**config.mk**
```make
export PLATFORM = ihp-sg13g2
export DESIGN_NAME = fx_writeback_queue
export DESIGN_NICKNAME = d
export VERILOG_FILES = /design/src/rtl/fx_writeback_queue.sv
export SDC_FILE = /design/constraint.sdc
export NUM_CORES = 1
export LEC_CHECK = 0
export BUFFER_PORTS_ARGS = -buffer_cell sg13g2_buf_2
export CORE_MARGIN = 25
export CORE_UTILIZATION = 60
export CTS_BUF_LIST = sg13g2_buf_8
export CTS_CLUSTER_DIAMETER = 200
export DETAILED_ROUTE_END_ITERATION = 12
export PLACE_DENSITY = 0.88
export RECOVER_POWER = 100
export SLEW_MARGIN = 20
export SYNTH_ARGS = -nofsm -noshare
export SYNTH_HDL_FRONTEND = slang
export SYNTH_SLANG_ARGS = --single-unit
```
**constraint.sdc**
```tcl
create_clock -name clock_i -period 1.7 [get_ports clock_i]
set_input_delay 0.34 -clock clock_i [delete_from_list [all_inputs] [get_ports clock_i]]
set_output_delay 0.34 -clock clock_i [all_outputs]
set_load 0.02 [all_outputs]
```
**src/rtl/fx_writeback_queue.sv**
```systemverilog
// fx_writeback_queue
// Writeback stage behind the fixed-point unit. Each FX result can carry a GPR
// write, a special-register (CR/XER) write, or both. The stage keeps results
// in a small in-order FIFO and drains them onto the single register-file write
// port, one write per cycle, under a valid/ready handshake.
//
// Ports
//   clock_i                 clock, all state updates on posedge
//   reset_i                 synchronous active-high reset
//   functionalUnitCode_i    producing unit code; only FXUnitCode is captured
//   reg1WritebackEnable_i   GPR write requested
//   reg2WritebackEnable_i   special write requested
//   reg1WritebackAddress_i  GPR target
//   reg2WritebackAddress_i  special-register field target
//   reg1WritebackVal_i      GPR data (bit 0 = MSB in architectural numbering)
//   reg2WritebackVal_i      special data
//   writeReady_i            register file accepts the presented write
//   writeValid_o            a write is presented
//   writeTarget_o           0 = GPR, 1 = special
//   writeAddress_o          presented write address
//   writeVal_o              presented write data
//   stall_o                 dispatch must not issue to FX
//   empty_o                 nothing buffered
//   count_o                 current occupancy in entries
//   overflow_o              sticky: a valid result arrived while full
module fx_writeback_queue #(
    parameter int unsigned regWidth       = 5,
    parameter int unsigned FXUnitCode     = 0,
    parameter int unsigned queueDepthLog2 = 2,
    parameter int unsigned stallMargin    = 2
) (
    input  logic                      clock_i,
    input  logic                      reset_i,
    input  logic [2:0]                functionalUnitCode_i,
    input  logic                      reg1WritebackEnable_i,
    input  logic                      reg2WritebackEnable_i,
    input  logic [regWidth-1:0]       reg1WritebackAddress_i,
    input  logic [regWidth-1:0]       reg2WritebackAddress_i,
    input  logic [63:0]               reg1WritebackVal_i,
    input  logic [63:0]               reg2WritebackVal_i,
    input  logic                      writeReady_i,
    output logic                      writeValid_o,
    output logic                      writeTarget_o,
    output logic [regWidth-1:0]       writeAddress_o,
    output logic [63:0]               writeVal_o,
    output logic                      stall_o,
    output logic                      empty_o,
    output logic [queueDepthLog2:0]   count_o,
    output logic                      overflow_o
);

    localparam int unsigned DEPTH = 1 << queueDepthLog2;
    localparam int unsigned PTR_W = queueDepthLog2;
    localparam int unsigned CNT_W = queueDepthLog2 + 1;
    localparam int unsigned STALL_LEVEL = DEPTH - stallMargin;

    // Entry storage: pending flags are reset, payload is not.
    logic                pend1_q [DEPTH];
    logic                pend2_q [DEPTH];
    logic [regWidth-1:0] addr1_q [DEPTH];
    logic [regWidth-1:0] addr2_q [DEPTH];
    logic [63:0]         val1_q  [DEPTH];
    logic [63:0]         val2_q  [DEPTH];

    logic [PTR_W-1:0]    rd_ptr_q;
    logic [PTR_W-1:0]    wr_ptr_q;
    logic [CNT_W-1:0]    count_q;
    logic                overflow_q;

    logic                in_valid;
    logic                full;
    logic                push;
    logic                drop;
    logic                head_p1;
    logic                head_p2;
    logic                head_valid;
    logic                xfer;
    logic                pop;

    // Input qualification and FIFO control.
    always_comb begin
        in_valid   = (reg1WritebackEnable_i | reg2WritebackEnable_i)
                   & (functionalUnitCode_i == 3'(FXUnitCode));
        full       = (count_q == CNT_W'(DEPTH));
        // Full blocks a push even when the head pops this cycle.
        push       = in_valid & ~full;
        drop       = in_valid & full;
        head_p1    = pend1_q[rd_ptr_q];
        head_p2    = pend2_q[rd_ptr_q];
        head_valid = (count_q != '0) & (head_p1 | head_p2);
        xfer       = head_valid & writeReady_i;
        // GPR write goes first; the entry retires once its last pending write transfers.
        pop        = xfer & (head_p1 ? ~head_p2 : 1'b1);
    end

    // Control state: pointers, occupancy, pending flags, sticky overflow.
    always_ff @(posedge clock_i) begin
        if (reset_i) begin
            rd_ptr_q   <= '0;
            wr_ptr_q   <= '0;
            count_q    <= '0;
            overflow_q <= 1'b0;
            for (int i = 0; i < int'(DEPTH); i++) begin
                pend1_q[i] <= 1'b0;
                pend2_q[i] <= 1'b0;
            end
        end else begin
            // A push never targets the head slot while it is transferring:
            // that would need count == 0 (no transfer) or count == DEPTH (no push).
            if (push) begin
                pend1_q[wr_ptr_q] <= reg1WritebackEnable_i;
                pend2_q[wr_ptr_q] <= reg2WritebackEnable_i;
                wr_ptr_q          <= wr_ptr_q + PTR_W'(1);
            end
            if (xfer) begin
                if (head_p1) begin
                    pend1_q[rd_ptr_q] <= 1'b0;
                end else begin
                    pend2_q[rd_ptr_q] <= 1'b0;
                end
            end
            if (pop) begin
                rd_ptr_q <= rd_ptr_q + PTR_W'(1);
            end
            case ({push, pop})
                2'b10:   count_q <= count_q + CNT_W'(1);
                2'b01:   count_q <= count_q - CNT_W'(1);
                default: count_q <= count_q;
            endcase
            if (drop) begin
                overflow_q <= 1'b1;
            end
        end
    end

    // Payload capture.
    always_ff @(posedge clock_i) begin
        if (push) begin
            addr1_q[wr_ptr_q] <= reg1WritebackAddress_i;
            addr2_q[wr_ptr_q] <= reg2WritebackAddress_i;
            val1_q[wr_ptr_q]  <= reg1WritebackVal_i;
            val2_q[wr_ptr_q]  <= reg2WritebackVal_i;
        end
    end

    // Output mux from registered head state only; idle outputs are driven to zero.
    always_comb begin
        writeValid_o   = head_valid;
        writeTarget_o  = head_valid & ~head_p1;
        writeAddress_o = '0;
        writeVal_o     = '0;
        if (head_valid) begin
            writeAddress_o = head_p1 ? addr1_q[rd_ptr_q] : addr2_q[rd_ptr_q];
            writeVal_o     = head_p1 ? val1_q[rd_ptr_q]  : val2_q[rd_ptr_q];
        end
        stall_o    = (count_q >= CNT_W'(STALL_LEVEL));
        empty_o    = (count_q == '0);
        count_o    = count_q;
        overflow_o = overflow_q;
    end

endmodule

```
**ihp-sg13g2_excerpts/config.mk**
```make
# From ihp-sg13g2/config.mk (excerpt)
# The design's config.mk overrides what is set with ?=.
export DONT_USE_CELLS += \
sg13g2_lgcp_1 \
sg13g2_sighold \
sg13g2_slgcp_1 \
sg13g2_dfrbp_2
export MIN_ROUTING_LAYER    ?= Metal2
export MAX_ROUTING_LAYER    ?= Metal5
```
**ihp-sg13g2_excerpts/tech.lef**
```lef
# From ihp-sg13g2/lef/sg13g2_tech.lef (excerpt)
LAYER Metal1
  TYPE ROUTING ;
  DIRECTION HORIZONTAL ;
  PITCH 0.42 ;
  WIDTH 0.16 ;
END Metal1
LAYER Metal2
  TYPE ROUTING ;
  DIRECTION VERTICAL ;
  PITCH 0.48 ;
  WIDTH 0.20 ;
END Metal2
LAYER Metal3
  TYPE ROUTING ;
  DIRECTION HORIZONTAL ;
  PITCH 0.42 ;
  WIDTH 0.20 ;
END Metal3
LAYER Metal4
  TYPE ROUTING ;
  DIRECTION VERTICAL ;
  PITCH 0.48 ;
  WIDTH 0.20 ;
END Metal4
LAYER Metal5
  TYPE ROUTING ;
  DIRECTION HORIZONTAL ;
  PITCH 0.42 ;
  WIDTH 0.20 ;
END Metal5
# From ihp-sg13g2/lef/sg13g2_stdcell.lef (excerpt)
SITE CoreSite
  CLASS CORE ;
  SIZE 0.48 BY 3.78 ;
END CoreSite
```
**ihp-sg13g2_excerpts/setRC.tcl**
```tcl
# From ihp-sg13g2/setRC.tcl (excerpt)
# kohm/um and pF/um, for estimates until the routed wires are extracted.
set_layer_rc -layer Metal2 -resistance 2.53519E-03 -capacitance 1.69121E-04
set_layer_rc -layer Metal3 -resistance 1.54329E-03 -capacitance 1.82832E-04
set_layer_rc -layer Metal4 -resistance 6.31424E-04 -capacitance 1.66454E-04
set_layer_rc -layer Metal5 -resistance 6.84051E-04 -capacitance 8.57431E-05
set_wire_rc -signal -resistance 2.07259E-03 -capacitance 1.73072E-04
set_wire_rc -clock -resistance 2.48603E-03 -capacitance 1.44812E-04
```
**ihp-sg13g2_excerpts/cells.lib**
```liberty
/* Parts of the Liberty data used for synthesis and timing (excerpt, values as in the source).
   Cells: for some kinds of gate, the type with the most instances after synthesis of run 1. Some
   cells of the worst setup path after layout of run 1 are included. Delay tables are given for some
   arcs of that path. The other tables are samples, cut to their first index points. Everything else
   is left out. */
/* ihp-sg13g2/lib/sg13g2_stdcell_typ_1p20V_25C.lib */
library (sg13g2_stdcell_typ_1p20V_25C) {
  delay_model : table_lookup;
  capacitive_load_unit (1,pf);
  leakage_power_unit : "1pW";
  time_unit : "1ns";
  voltage_unit : "1V";
  input_threshold_pct_fall : 50;
  input_threshold_pct_rise : 50;
  nom_temperature : 25;
  nom_voltage : 1.2;
  output_threshold_pct_fall : 50;
  output_threshold_pct_rise : 50;
  slew_lower_threshold_pct_fall : 20;
  slew_lower_threshold_pct_rise : 20;
  slew_upper_threshold_pct_fall : 80;
  slew_upper_threshold_pct_rise : 80;
  operating_conditions (sg13g2_stdcell_typ_1p20V_25C) {
    process : 1;
    temperature : 25;
    voltage : 1.2;
  }
  power_lut_template (POWER_7x7ds1) {
    variable_1 : input_transition_time;
    variable_2 : total_output_net_capacitance;
  }
  lu_table_template (TIMING_DELAY_7x7ds1) {
    variable_1 : input_net_transition;
    variable_2 : total_output_net_capacitance;
  }
  power_lut_template (passive_POWER_7x1ds1) {
    variable_1 : input_transition_time;
  }
  cell (sg13g2_a21oi_1) {
    area : 9.072;
    cell_leakage_power : 114.477;
    pin (Y) {
      direction : "output";
      function : "!((A1*A2)+B1)";
    }
    pin (A1) {
      direction : "input";
      capacitance : 0.00301392;
    }
    pin (A2) {
      direction : "input";
      capacitance : 0.00304949;
    }
    pin (B1) {
      direction : "input";
      capacitance : 0.00287829;
    }
  }
  cell (sg13g2_buf_2) {
    area : 9.072;
    pin (X) {
      direction : "output";
      function : "A";
      timing () {
        related_pin : "A";
        timing_sense : positive_unate;
        timing_type : combinational;
        cell_rise (TIMING_DELAY_7x7ds1) {
          index_1 ("0.0186, 0.0966, 0.174, 0.3294, 0.6408, 1.263, 2.5074");
          index_2 ("0.001, 0.0468, 0.078, 0.1296, 0.216, 0.36, 0.6");
          values ( \
            "0.0560683, 0.126202, 0.169967, 0.241918, 0.362315, 0.562233, 0.895548", \
            "0.0935084, 0.164723, 0.20844, 0.280341, 0.400506, 0.601202, 0.934418", \
            "0.117733, 0.190429, 0.234213, 0.306203, 0.42641, 0.626761, 0.960431", \
            "0.152792, 0.229717, 0.272788, 0.344359, 0.46425, 0.664215, 0.997503", \
            "0.200937, 0.287749, 0.330368, 0.401223, 0.520785, 0.719891, 1.05289", \
            "0.26609, 0.368462, 0.411913, 0.48229, 0.601108, 0.800279, 1.13212", \
            "0.354724, 0.48041, 0.528316, 0.600564, 0.719995, 0.917843, 1.24889" \
          );
        }
      }
    }
    pin (A) {
      direction : "input";
      capacitance : 0.00261926;
    }
  }
  cell (sg13g2_buf_4) {
    area : 14.5152;
    cell_leakage_power : 337.354;
    pin (X) {
      direction : "output";
      function : "A";
    }
    pin (A) {
      direction : "input";
      capacitance : 0.00370215;
    }
  }
  cell (sg13g2_dfrbpq_1) {
    area : 48.9888;
    cell_leakage_power : 510.516;
    pin (Q) {
      direction : "output";
      function : "IQ";
    }
    pin (CLK) {
      direction : "input";
      capacitance : 0.00276968;
      internal_power () {
        rise_power (passive_POWER_7x1ds1) {
          index_1 ("0.0186, 0.0966");
          values ( \
            "0.0110468, 0.0106605" \
          );
        }
      }
    }
    pin (D) {
      direction : "input";
      capacitance : 0.00141962;
    }
    pin (RESET_B) {
      direction : "input";
      capacitance : 0.00508666;
    }
    ff (IQ,IQN) {
      clear : "RESET_B'";
      clocked_on : "CLK";
      next_state : "D";
    }
  }
  cell (sg13g2_dfrbpq_2) {
    area : 50.8032;
    pin (Q) {
      direction : "output";
      function : "IQ";
      timing () {
        related_pin : "CLK";
        timing_sense : non_unate;
        timing_type : rising_edge;
        cell_fall (TIMING_DELAY_7x7ds1) {
          index_1 ("0.0186, 0.0966, 0.174, 0.3294, 0.6408, 1.263, 2.5074");
          index_2 ("0.001, 0.0468, 0.078, 0.1296, 0.216, 0.36, 0.6");
          values ( \
            "0.166796, 0.229169, 0.264228, 0.321604, 0.417295, 0.576601, 0.841756", \
            "0.204373, 0.266674, 0.301771, 0.359087, 0.454836, 0.614001, 0.879566", \
            "0.229688, 0.291984, 0.327085, 0.384473, 0.480137, 0.639458, 0.904642", \
            "0.266348, 0.328652, 0.363775, 0.42114, 0.516847, 0.676008, 0.941281", \
            "0.317347, 0.379652, 0.414753, 0.472102, 0.567793, 0.727, 0.992259", \
            "0.386113, 0.448498, 0.483598, 0.540978, 0.636648, 0.795895, 1.06114", \
            "0.47277, 0.535037, 0.570129, 0.627507, 0.723248, 0.882508, 1.14765" \
          );
        }
      }
    }
    pin (CLK) {
      direction : "input";
      capacitance : 0.00277906;
    }
    pin (D) {
      direction : "input";
      capacitance : 0.00142328;
    }
    pin (RESET_B) {
      direction : "input";
      capacitance : 0.00513072;
    }
    ff (IQ,IQN) {
      clear : "RESET_B'";
      clocked_on : "CLK";
      next_state : "D";
    }
  }
  cell (sg13g2_mux2_1) {
    area : 18.144;
    cell_leakage_power : 246.339;
    pin (X) {
      direction : "output";
      function : "(!S*A0)+(S*A1)";
      internal_power () {
        related_pin : "S";
        rise_power (POWER_7x7ds1) {
          index_1 ("0.0186, 0.0966, 0.174");
          index_2 ("0.001, 0.0234, 0.039");
          values ( \
            "0.00907677, 0.00945737, 0.00948487", \
            "0.00898543, 0.00934673, 0.00940513", \
            "0.00895423, 0.00924473, 0.00930633" \
          );
        }
      }
    }
    pin (A0) {
      direction : "input";
      capacitance : 0.00278055;
    }
    pin (A1) {
      direction : "input";
      capacitance : 0.00288461;
    }
    pin (S) {
      direction : "input";
      capacitance : 0.00505031;
    }
  }
  cell (sg13g2_nand2_1) {
    area : 7.2576;
    cell_leakage_power : 81.2456;
    pin (Y) {
      direction : "output";
      function : "!(A*B)";
    }
    pin (A) {
      direction : "input";
      capacitance : 0.00288593;
    }
    pin (B) {
      direction : "input";
      capacitance : 0.00297812;
    }
  }
}
```
Cells and area after synthesis of run 1, for the excerpt's cell types
{ "synth_cell_usage": {"columns": ["lib_cell", "count", "area_um2"], "rows": [
  ["dfrbpq_1", 570, 27923.6],
  ["mux2_1", 553, 10033.6],
  ["nand2_1", 152, 1103.2],
  ["a21oi_1", 75, 680.4],
  ["buf_4", 42, 609.6],
  ["buf_2", 38, 344.7],
  ["types not in the excerpt (26)", 282, 7346.5],
  ["total", 1712, 48041.6]
]} }

Worst setup path after layout of run 1, arc by arc
With extracted wires. A load is pins plus wire; the timer also models wire resistance, so a delay can differ from the table's value at that load.
{ "layout_path_start": {"path_type": "register -> output", "launch_clock_arrival_ns": 0.3576} }
{ "layout_path_arcs": {"columns": ["lib_cell", "arc", "edges", "wire_delay_in_ns", "in_slew_ns", "fanout", "output_load_pF", "cell_delay_ns", "out_arrival_ns"], "rows": [
  ["dfrbpq_2", "CLK->Q", "rise->fall", 0.0000, 0.0343, 4, 0.0320, 0.2162, 0.5739],
  ["buf_2", "A->X", "fall->fall", 0.0005, 0.0616, 1, 0.0075, 0.0899, 0.6642],
  ["mux4_1", "S0->X", "fall->rise", 0.0000, 0.0259, 3, 0.0333, 0.2880, 0.9523],
  ["buf_8", "A->X", "rise->rise", 0.0005, 0.1480, 5, 0.0891, 0.1444, 1.0973],
  ["buf_8", "A->X", "rise->rise", 0.0024, 0.0599, 8, 0.0573, 0.0970, 1.1967],
  ["nand2_1", "A->Y", "rise->fall", 0.0027, 0.0420, 1, 0.0041, 0.0506, 1.2500],
  ["a21oi_1", "A2->Y", "fall->rise", 0.0000, 0.0385, 1, 0.0124, 0.1295, 1.3795],
  ["buf_2", "A->X", "rise->rise", 0.0002, 0.1250, 1, 0.0237, 0.1377, 1.5175]
]} }
{ "layout_path_end": {"arrival_time_ns": 1.5179, "t_required_ns": 1.3600, "setup_slack_ns": -0.1579} }

==> results of run 1 <==
-- layer usage --
metal   track usage (%)  routed length, um  vias up
Metal5                0                  0        -
Metal1                -                  -     8317
Metal3             16.1              38900      359
Metal4            0.499               3100        0
Metal2             28.3              52600     7833
-- cells in the mapped netlist (3+ instances only) --
master and count:
dfrbpq_1 570, mux2_1 553, nand2_1 152, mux4_1 141, a21oi_1 75, buf_4 42
buf_2 38, buf_1 28, buf_8 22, nor2_1 14, inv_1 12, a221oi_1 10
buf_16 9, xnor2_1 7, nand3_1 5, nand4_1 5, a21o_1 3, inv_2 3
o21ai_1 3
-- power breakdown --
group / switching [W] / internal [W]
clock network: 0.00336 / 0.00420
registers: 0.000591 / 0.0202
logic: 0.000995 / 0.00162
-- flip-flops by register name, summed over array words and instances, names as in the netlist, named ones only --
| signal | count |
|---|---|
| pend1_q | 4 |
| addr2_q | 20 |
| val1_q | 256 |
| overflow_o | 1 |
| count_o | 3 |
| wr_ptr_q | 2 |
| pend2_q | 4 |
| rd_ptr_q | 2 |
| addr1_q | 20 |
| val2_q | 256 |
-- cells by family after synthesis --
family / synth area share (%)
AO/OA/AOI/OAI: 1.88
XOR/XNOR: 0.242
buffers and inverters: 4.52
flip-flops: 58.1
multiplexers: 32.1
other: 0.0151
AND/OR/NAND/NOR: 3.15
-- worst paths after layout --
path               startpoint             end  slack (ns)  cells past startpoint
setup / recovery    flip-flop  writeVal_o[30]       -0.16                      7
hold / removal        reset_i      count_o[0]        0.15                      2
setup reg to reg  wr_ptr_q[0]   val2_q[1][26]           0                      6
hold reg to reg    overflow_o      overflow_o        0.30                      2
-- critical path: stages, from the launching register on --
cell,delay (ns)
dfrbpq_2,0.22
buf_2,0.09
mux4_1,0.29
buf_8,0.14
buf_8,0.10
nand2_1,0.05
a21oi_1,0.13
buf_2,0.14
-- cell type report --
type                       instances  area, um^2  share of cell area (%)
sequential                       570       27900                    46.6
multi-input combinational        987       18400                    30.6
timing repair buffer             461        7100                    11.8
tie                              570        4140                    6.90
clock buffer                      97        2290                    3.82
inverter                          15        99.8                   0.167
clock inverter                     1        18.1                  0.0303
-- per-stage QoR --
stage          util, %  setup TNS [ns]  setup slack (ns)
5_1_grt           75.9          -21.55            -0.289
3_3_place_gp      69.6          -0.333           -0.0338
6_report          75.9           -7.86            -0.158
3_5_place_dp      69.6           -1.06           -0.0450
2_1_floorplan        -               0             0.242
4_1_cts           76.0          -10.93            -0.202
-- what timing repair did --
action,in CTS,in global routing
setup buffers,16,7
gates cloned,0,0
gates resized for setup,280,31
endpoints found under the setup margin,71,71
hold endpoints to repair,0,0
pin swaps,11,12
==> flow_metrics.env, run 1 <==
export IMPL_peakVddDrop_uv=7280
export IMPL_rsz0062_at_grt="true"
export IMPL_yosys_warnings=1
export IMPL_layout_common_cells="tiehi (570), dfrbpq_1 (566), mux2_1 (553)"
export IMPL_crit_arrival_ns=1.52
export IMPL_clk_pin_slew_ns=0.03
export IMPL_vias=16500
export IMPL_ys_types=32
export IMPL_syn_cell_area_um2=48000
export IMPL_critPathKind="flip-flop to primary output"
export IMPL_portBuffers=222
export IMPL_routedWlPerCell_um=35.0
export IMPL_dp_cells=2582
export IMPL_start_kind="flip-flop"
export IMPL_grt_pass1_vias=18100
export IMPL_violations="max-fanout violations, negative setup slack"
export IMPL_min_path_type="input port to flip-flop"
export IMPL_yosys_area_top_type_share_pct=58.1
export IMPL_final_cells=2701
export IMPL_cts_tree="built"
export IMPL_required_ns=1.36
export IMPL_p_total_w=0.0310
export IMPL_yosys_area_top_type="dfrbpq_1"
export IMPL_ios=223
export IMPL_drt_iter0_markers=870
export IMPL_area_growth_synth_to_final_pct=24.7
export IMPL_postPlaceCellArea_um2=55000
export IMPL_drtPass1Iterations=4
export IMPL_fmax_mhz=538
export IMPL_final_setup_viol_count=71
export IMPL_fin_crit_ns=1.86
export IMPL_die_width_um=333
export IMPL_grt_pass1_wl_mm=142
export IMPL_clk_latency_ns=0.36
export IMPL_dp_final_hpwl_mm=69.2
export IMPL_drv_cap=0
export IMPL_grt_overflow_total=0
export IMPL_ant_nets=0
export IMPL_final_cell_area_um2=59900
export IMPL_cp_end_kind="primary output"
export IMPL_drv_fanout=1
export IMPL_synth_area_top_cells="dfrbpq_1 (58%), mux2_1 (21%), mux4_1 (11%), nand2_1 (2.3%), a21oi_1 (1.4%)"
export IMPL_rows=74
export IMPL_clk_path_buf_depth=3
export IMPL_drc_errors=0
export IMPL_nWellTaps=0
export IMPL_wl_mm=94.6
export IMPL_grt_usage_pct=10.9
export IMPL_nNetsFinal=2840
export IMPL_antenna_found_initial=0
export IMPL_start_util_pct=60.9
export IMPL_die_h_um=333
export IMPL_setup_slack_ns=-0.158
export IMPL_drive_gt1_share_pct=21.5
export IMPL_ys_seq_area_share_pct=58.1
export IMPL_synth_seq_cells=570
export IMPL_drv_slew=0
export IMPL_diodes=0
export IMPL_gp_congestion=0.532
export IMPL_synth_ff_type="dfrbpq_1"
export IMPL_status="complete, but fails checks"
export IMPL_cts_root_buf="buf_8"
export IMPL_clock_skew_ns=0.0116
export IMPL_postSynthAreaPerCell_um2=28.1
export IMPL_cts_hold_buf=0
export IMPL_p_per_area_nw_per_um2=517
export IMPL_vias_per_cell=6.11
export IMPL_critPathMaxFanout=8
export IMPL_htree_levels=4
export IMPL_post_route_period_util_pct=109
export IMPL_fp_coreArea_um2=78900
export IMPL_grt_max_degree=17
export IMPL_hold_ws_ns=0.153
export IMPL_fillers=2732
export IMPL_slew_headroom_pct=86.4
export IMPL_layout_commonest_cell="tiehi"
export IMPL_max_slew_worst_pin_slew_ns=0.341
export IMPL_clock_sinks=570
export IMPL_cts_buffers=89
export IMPL_dieArea_um2=111000
export IMPL_syn_instance_count=1712
export IMPL_hold_viol_final=0
export IMPL_p_leak_nw=1730
Power figures use the tool's default switching activity.
==> run 2: changes to the inputs <==
Settings changed: BUFFER_PORTS_ARGS -buffer_cell sg13g2_buf_2 to -buffer_cell sg13g2_buf_1, PLACE_DENSITY 0.88 to 0.94.
==> flow_metrics.env, run 2 (synthesis results as in run 1) <==
export IMPL_status="complete, but fails checks"
export IMPL_violations="max-fanout violations, negative setup slack"
export IMPL_ff2ff_path_depth=8
export IMPL_final_cell_area_um2=60400
export IMPL_p_leak_nw=1750
export IMPL_die_width_um=333
export IMPL_nNetsFinal=2868
export IMPL_clk_pin_slew_ns=0.03
export IMPL_grt_usage_pct=11.8
export IMPL_max_slew_worst_pin_slew_ns=0.319
export IMPL_portBuffers=222
export IMPL_clock_skew_ns=0.0118
export IMPL_ant_nets=0
export IMPL_ios=223
export IMPL_grtUsagemetal2_pct=31.3
export IMPL_grt_max_degree=17
export IMPL_final_setup_viol_count=138
export IMPL_grt_busiest_layer="Metal2"
export IMPL_clock_sinks=570
export IMPL_dp_final_hpwl_mm=70.3
export IMPL_cts_buffers=89
export IMPL_grt_pass1_wl_mm=151
export IMPL_hp_start="reg1WritebackVal_i[52]"
export IMPL_die_h_um=333
export IMPL_fin_util_pct=76.5
export IMPL_critPathMaxFanout=6
export IMPL_fp_coreArea_um2=78900
export IMPL_drv_slew=0
export IMPL_routedWlPerCell_um=39.8
export IMPL_slowest_delay_ns=0.25
export IMPL_nWellTaps=0
export IMPL_min_path_type="input port to flip-flop"
export IMPL_cp_common_cell="buf_8"
export IMPL_htree_levels=4
export IMPL_cp_cell_sequence="buf_8, mux4_1, buf_8, buf_2, buf_8, nand2_1, a21oi_2, buf_8"
export IMPL_use_metal3_pct=16.5
export IMPL_rsz0062_at_grt="true"
export IMPL_vias=18100
export IMPL_final_seq_area_um2=27900
export IMPL_p_per_area_nw_per_um2=518
export IMPL_ff2ff_setup_slack_ns=-0.05
export IMPL_dieArea_um2=111000
export IMPL_diodes=0
export IMPL_p_int_w=0.0260
export IMPL_drtPass1Iterations=5
export IMPL_layout_common_cells="tiehi (570), dfrbpq_1 (566), mux2_1 (553)"
export IMPL_drv_cap=0
export IMPL_required_ns=1.36
export IMPL_drc_errors=0
export IMPL_area_growth_synth_to_final_pct=25.7
export IMPL_slew_headroom_pct=87.3
export IMPL_clkPwrFrac_pct=24.6
export IMPL_start_kind="flip-flop"
export IMPL_crit_arrival_ns=1.57
export IMPL_post_route_period_util_pct=112
export IMPL_comb_power_share_pct=8.7
export IMPL_drv_fanout=1
export IMPL_cts_tree="built"
export IMPL_peakVddDrop_uv=9400
export IMPL_grt_pass1_vias=18600
export IMPL_switching_share_pct=16.9
export IMPL_tns_ns=-10.13
export IMPL_drive_gt1_share_pct=17.2
export IMPL_crit_end="writeVal_o[45]"
export IMPL_p_seq_share_pct=66.7
export IMPL_cts_hold_buf=0
export IMPL_rows=74
export IMPL_top_regs="val1_q (256), val2_q (256)"
export IMPL_crit_slowest_cell="mux4_1"
export IMPL_cp_end_kind="primary output"
export IMPL_postPlaceCellArea_um2=54600
export IMPL_cts_root_buf="buf_8"
export IMPL_rr_startpoint="count_o[1]"
export IMPL_fmax_mhz=524
export IMPL_grt_overflow_total=0
export IMPL_setup_slack_ns=-0.209
export IMPL_wl_metal2_mm=61.2
export IMPL_switchingPower_w=0.00528
export IMPL_start_util_pct=60.9
export IMPL_r2r_end="val1_q[0][29]"
export IMPL_critPathKind="flip-flop to primary output"
export IMPL_clk_path_buf_depth=3
export IMPL_layout_commonest_cell="tiehi"
export IMPL_wl_mm=109
export IMPL_hold_viol_final=0
export IMPL_route_metal4_wl_mm=6.35
export IMPL_grtUsagemetal4_pct=0.918
export IMPL_fillers=2513
export IMPL_antenna_found_initial=0
export IMPL_multi_input_area_um2=18400
export IMPL_gp_congestion=0.542
export IMPL_vias_per_cell=6.63
export IMPL_dr_wl_metal3_mm=41.1
export IMPL_clk_latency_ns=0.36
export IMPL_fin_crit_ns=1.91
export IMPL_drt_iter0_markers=1214
==> run 2: changes by cell type in the layout (fill, tap and decap cells not counted), sizes merged <==
cell  before  now
buf      558  586
==> run 2: what timing repair did <==
item | in CTS | in global routing
gates resized for setup | 338 | 121
setup buffers | 16 | 22
setup endpoints to repair | 71 | 71
pin swaps | 14 | 22
==> run 2: power by group through the flow <==
| stage | logic, W | registers, W | clock network [W] |
|---|---|---|---|
| after CTS | 0.00250 | 0.0208 | 0.00757 |
| final | 0.00272 | 0.0208 | 0.00769 |
| after global routing | 0.00290 | 0.0209 | 0.00815 |
| after global placement | 0.00225 | 0.0208 | 0 |
| after detailed placement | 0.00234 | 0.0209 | 0 |
| after floorplan | 0.00187 | 0.0207 | 0 |
==> run 2: worst min-delay path by stage <==
stage / cells past startpoint / to
floorplan: 1 / addr1_q[1][4]
global placement: 1 / val1_q[1][14]
detailed placement: 1 / val1_q[1][63]
CTS: 2 / val2_q[2][22]
global route: 2 / val2_q[0][16]
finish: 2 / val1_q[3][52]
==> run 2: per-layer routing <==
layer | share of wire, % | vias to the layer above
Metal5 | 0.019 | -
Metal4 | 5.8 | 5
Metal3 | 38 | 755
Metal2 | 56 | 8972
Metal1 | - | 8366
==> run 2: area by class of cell <==
cell class,instances,share of cell area [%]
clock inverters,1,0.0301
tie cells,570,6.85
clock buffers,97,3.79
multi-input cells,987,30.4
inverters,15,0.162
repair buffers,489,12.5
flip-flops and latches,570,46.3
==> run 2: critical path: cells and delay by family, from the launching register on <==
kind	cells	cell delay (ns)
flops	1	0.20
compound gates	1	0.14
simple gates	1	0.09
mux	1	0.25
buf+inv	5	0.52
==> run 2: metrics by stage <==
step | cells | hold slack (ns) | total power [W] | setup slack, ns
after global routing | 2729 | 0.157 | 0.0320 | -0.304
after global placement | 2594 | 0.307 | 0.0231 | -0.0186
final | 2729 | 0.206 | 0.0313 | -0.209
after detailed placement | 2595 | 0.309 | 0.0233 | -0.134
after CTS | 2709 | 0.167 | 0.0308 | -0.188
after floorplan | 2281 | 0.299 | 0.0226 | 0.242
==> run 3: changes to the inputs <==
Settings changed: CORE_MARGIN 25 to 17, SETUP_SLACK_MARGIN from default to 0.02.
==> flow_metrics.env, run 3 (synthesis results as in run 1) <==
export IMPL_status="complete, but fails checks"
export IMPL_violations="max-fanout violations, negative setup slack"
export IMPL_portBuffers=222
export IMPL_ant_nets=0
export IMPL_cts_buffers=89
export IMPL_min_path_type="input port to flip-flop"
export IMPL_nNetsFinal=2832
export IMPL_grt_usage_pct=12.8
export IMPL_dieArea_um2=100000
export IMPL_vias=17300
export IMPL_switching_share_pct=16.5
export IMPL_p_leak_nw=1790
export IMPL_required_ns=1.36
export IMPL_start_util_pct=60.9
export IMPL_dp_cells=2577
export IMPL_fp_coreArea_um2=78900
export IMPL_dp_final_hpwl_mm=66.9
export IMPL_final_setup_viol_count=73
export IMPL_post_route_period_util_pct=111
export IMPL_final_cells=2693
export IMPL_drt_iter0_markers=1118
export IMPL_top_regs="val1_q (256), val2_q (256)"
export IMPL_drc_errors=0
export IMPL_grt_max_degree=17
export IMPL_fillers=2676
export IMPL_postPlaceCellArea_um2=54700
export IMPL_p_int_w=0.0260
export IMPL_hold_ws_ns=0.208
export IMPL_start_kind="flip-flop"
export IMPL_max_slew_worst_pin_slew_ns=0.302
export IMPL_clock_sinks=570
export IMPL_clk_path_buf_depth=3
export IMPL_die_width_um=317
export IMPL_crit_arrival_ns=1.54
export IMPL_vias_per_cell=6.41
export IMPL_ios=223
export IMPL_grt_pass1_vias=18500
export IMPL_drive_gt1_share_pct=15.0
export IMPL_hold_viol_final=0
export IMPL_critPathMaxFanout=8
export IMPL_die_h_um=317
export IMPL_cts_hold_buf=0
export IMPL_diodes=0
export IMPL_fin_crit_ns=1.88
export IMPL_comb_power_share_pct=8.5
export IMPL_drtPass1Iterations=5
export IMPL_setup_slack_ns=-0.182
export IMPL_slew_headroom_pct=87.9
export IMPL_grt_overflow_total=0
export IMPL_rsz0062_at_grt="true"
export IMPL_wl_mm=100
export IMPL_hp_start="reset_i"
export IMPL_rows=74
export IMPL_switchingPower_w=0.00514
export IMPL_cp_end_kind="primary output"
export IMPL_cts_root_buf="buf_8"
export IMPL_gp_congestion=0.536
export IMPL_final_cell_area_um2=58900
export IMPL_fmax_mhz=531
export IMPL_routedWlPerCell_um=37.3
export IMPL_layout_common_cells="tiehi (570), dfrbpq_1 (565), mux2_1 (553)"
export IMPL_layout_commonest_cell="tiehi"
export IMPL_critPathKind="flip-flop to primary output"
export IMPL_drv_cap=0
export IMPL_clk_latency_ns=0.36
export IMPL_grt_pass1_wl_mm=150
export IMPL_peakVddDrop_uv=7640
export IMPL_clkPwrFrac_pct=24.5
export IMPL_antenna_found_initial=1
export IMPL_drv_slew=0
export IMPL_rr_startpoint="count_o[2]"
export IMPL_p_seq_share_pct=67.0
export IMPL_nWellTaps=0
export IMPL_area_growth_synth_to_final_pct=22.7
export IMPL_clock_skew_ns=0.00848
export IMPL_clk_pin_slew_ns=0.03
export IMPL_drv_fanout=1
export IMPL_cts_tree="built"
export IMPL_htree_levels=4
export IMPL_p_per_area_nw_per_um2=528
==> run 3: cell count changes in the layout (fill, tap and decap cells not counted), moves of 3 or more <==
| cell | before | now |
|---|---|---|
| buf_8 | 229 | 204 |
| buf_16 | 37 | 20 |
| a21oi_1 | 9 | 23 |
| a21oi_2 | 66 | 52 |
| nand2_1 | 127 | 139 |
| nand2_2 | 25 | 13 |
| buf_1 | 218 | 223 |
| buf_4 | 41 | 44 |
==> run 3: area by class of cell <==
class	instances	area, um^2	share of cell area (%)
Tie cell	570	4140	7.02
Multi-Input combinational cell	987	18200	31.0
Timing Repair Buffer	453	6220	10.6
Clock inverter	1	18.1	0.0308
Sequential cell	570	27900	47.4
Clock buffer	97	2290	3.88
Inverter	15	92.5	0.157
==> run 3: worst max-delay path, cell delays in order (launching register included) <==
cell	delay (ns)
dfrbpq_2	0.20
buf_8	0.10
mux4_1	0.26
buf_8	0.13
buf_8	0.09
buf_8	0.08
nand2_1	0.08
a21oi_2	0.12
buf_8	0.11
==> run 3: through the flow <==
step	setup slack [ns]	utilization [%]	setup TNS, ns	power [W]
after floorplan	0.242	-	0	0.0226
after global placement	-0.0907	69.3	-7.32	0.0231
after detailed placement	-0.176	69.3	-17.85	0.0233
after CTS	-0.204	74.9	-12.39	0.0309
after global routing	-0.305	74.7	-51.90	0.0318
final	-0.182	74.7	-10.40	0.0311
==> run 3: power groups by stage <==
stage | clock network [W] | logic [W] | registers, W
floorplan | 0 | 0.00187 | 0.0207
detailed placement | 0 | 0.00235 | 0.0209
global placement | 0 | 0.00226 | 0.0208
global route | 0.00809 | 0.00281 | 0.0209
CTS | 0.00757 | 0.00251 | 0.0208
finish | 0.00763 | 0.00263 | 0.0208
==> run 3: layer usage <==
metal	global-route usage [%]	wire length, um	vias to the layer above
Metal1	-	-	8294
Metal5	0	28	-
Metal2	34.9	57500	8441
Metal3	17.4	38500	516
Metal4	0.759	4380	2
==> run 3: what timing repair did <==
action                                  4_1_cts  5_1_grt
endpoints found under the setup margin       79      201
gates resized for setup                     281       13
setup buffers                                12        6
pin swaps                                    10        7
gates cloned                                  0        0
hold endpoints to repair                      0        0
==> run 3: final timing paths <==
kind	endpoint	slack [ns]	depth (start not counted)
worst max-delay path	writeVal_o[20]	-0.18	8
worst min register to register	overflow_o	0.29	2
worst max register to register	val2_q[2][11]	0	8
worst min-delay path	count_o[2]	0.21	2
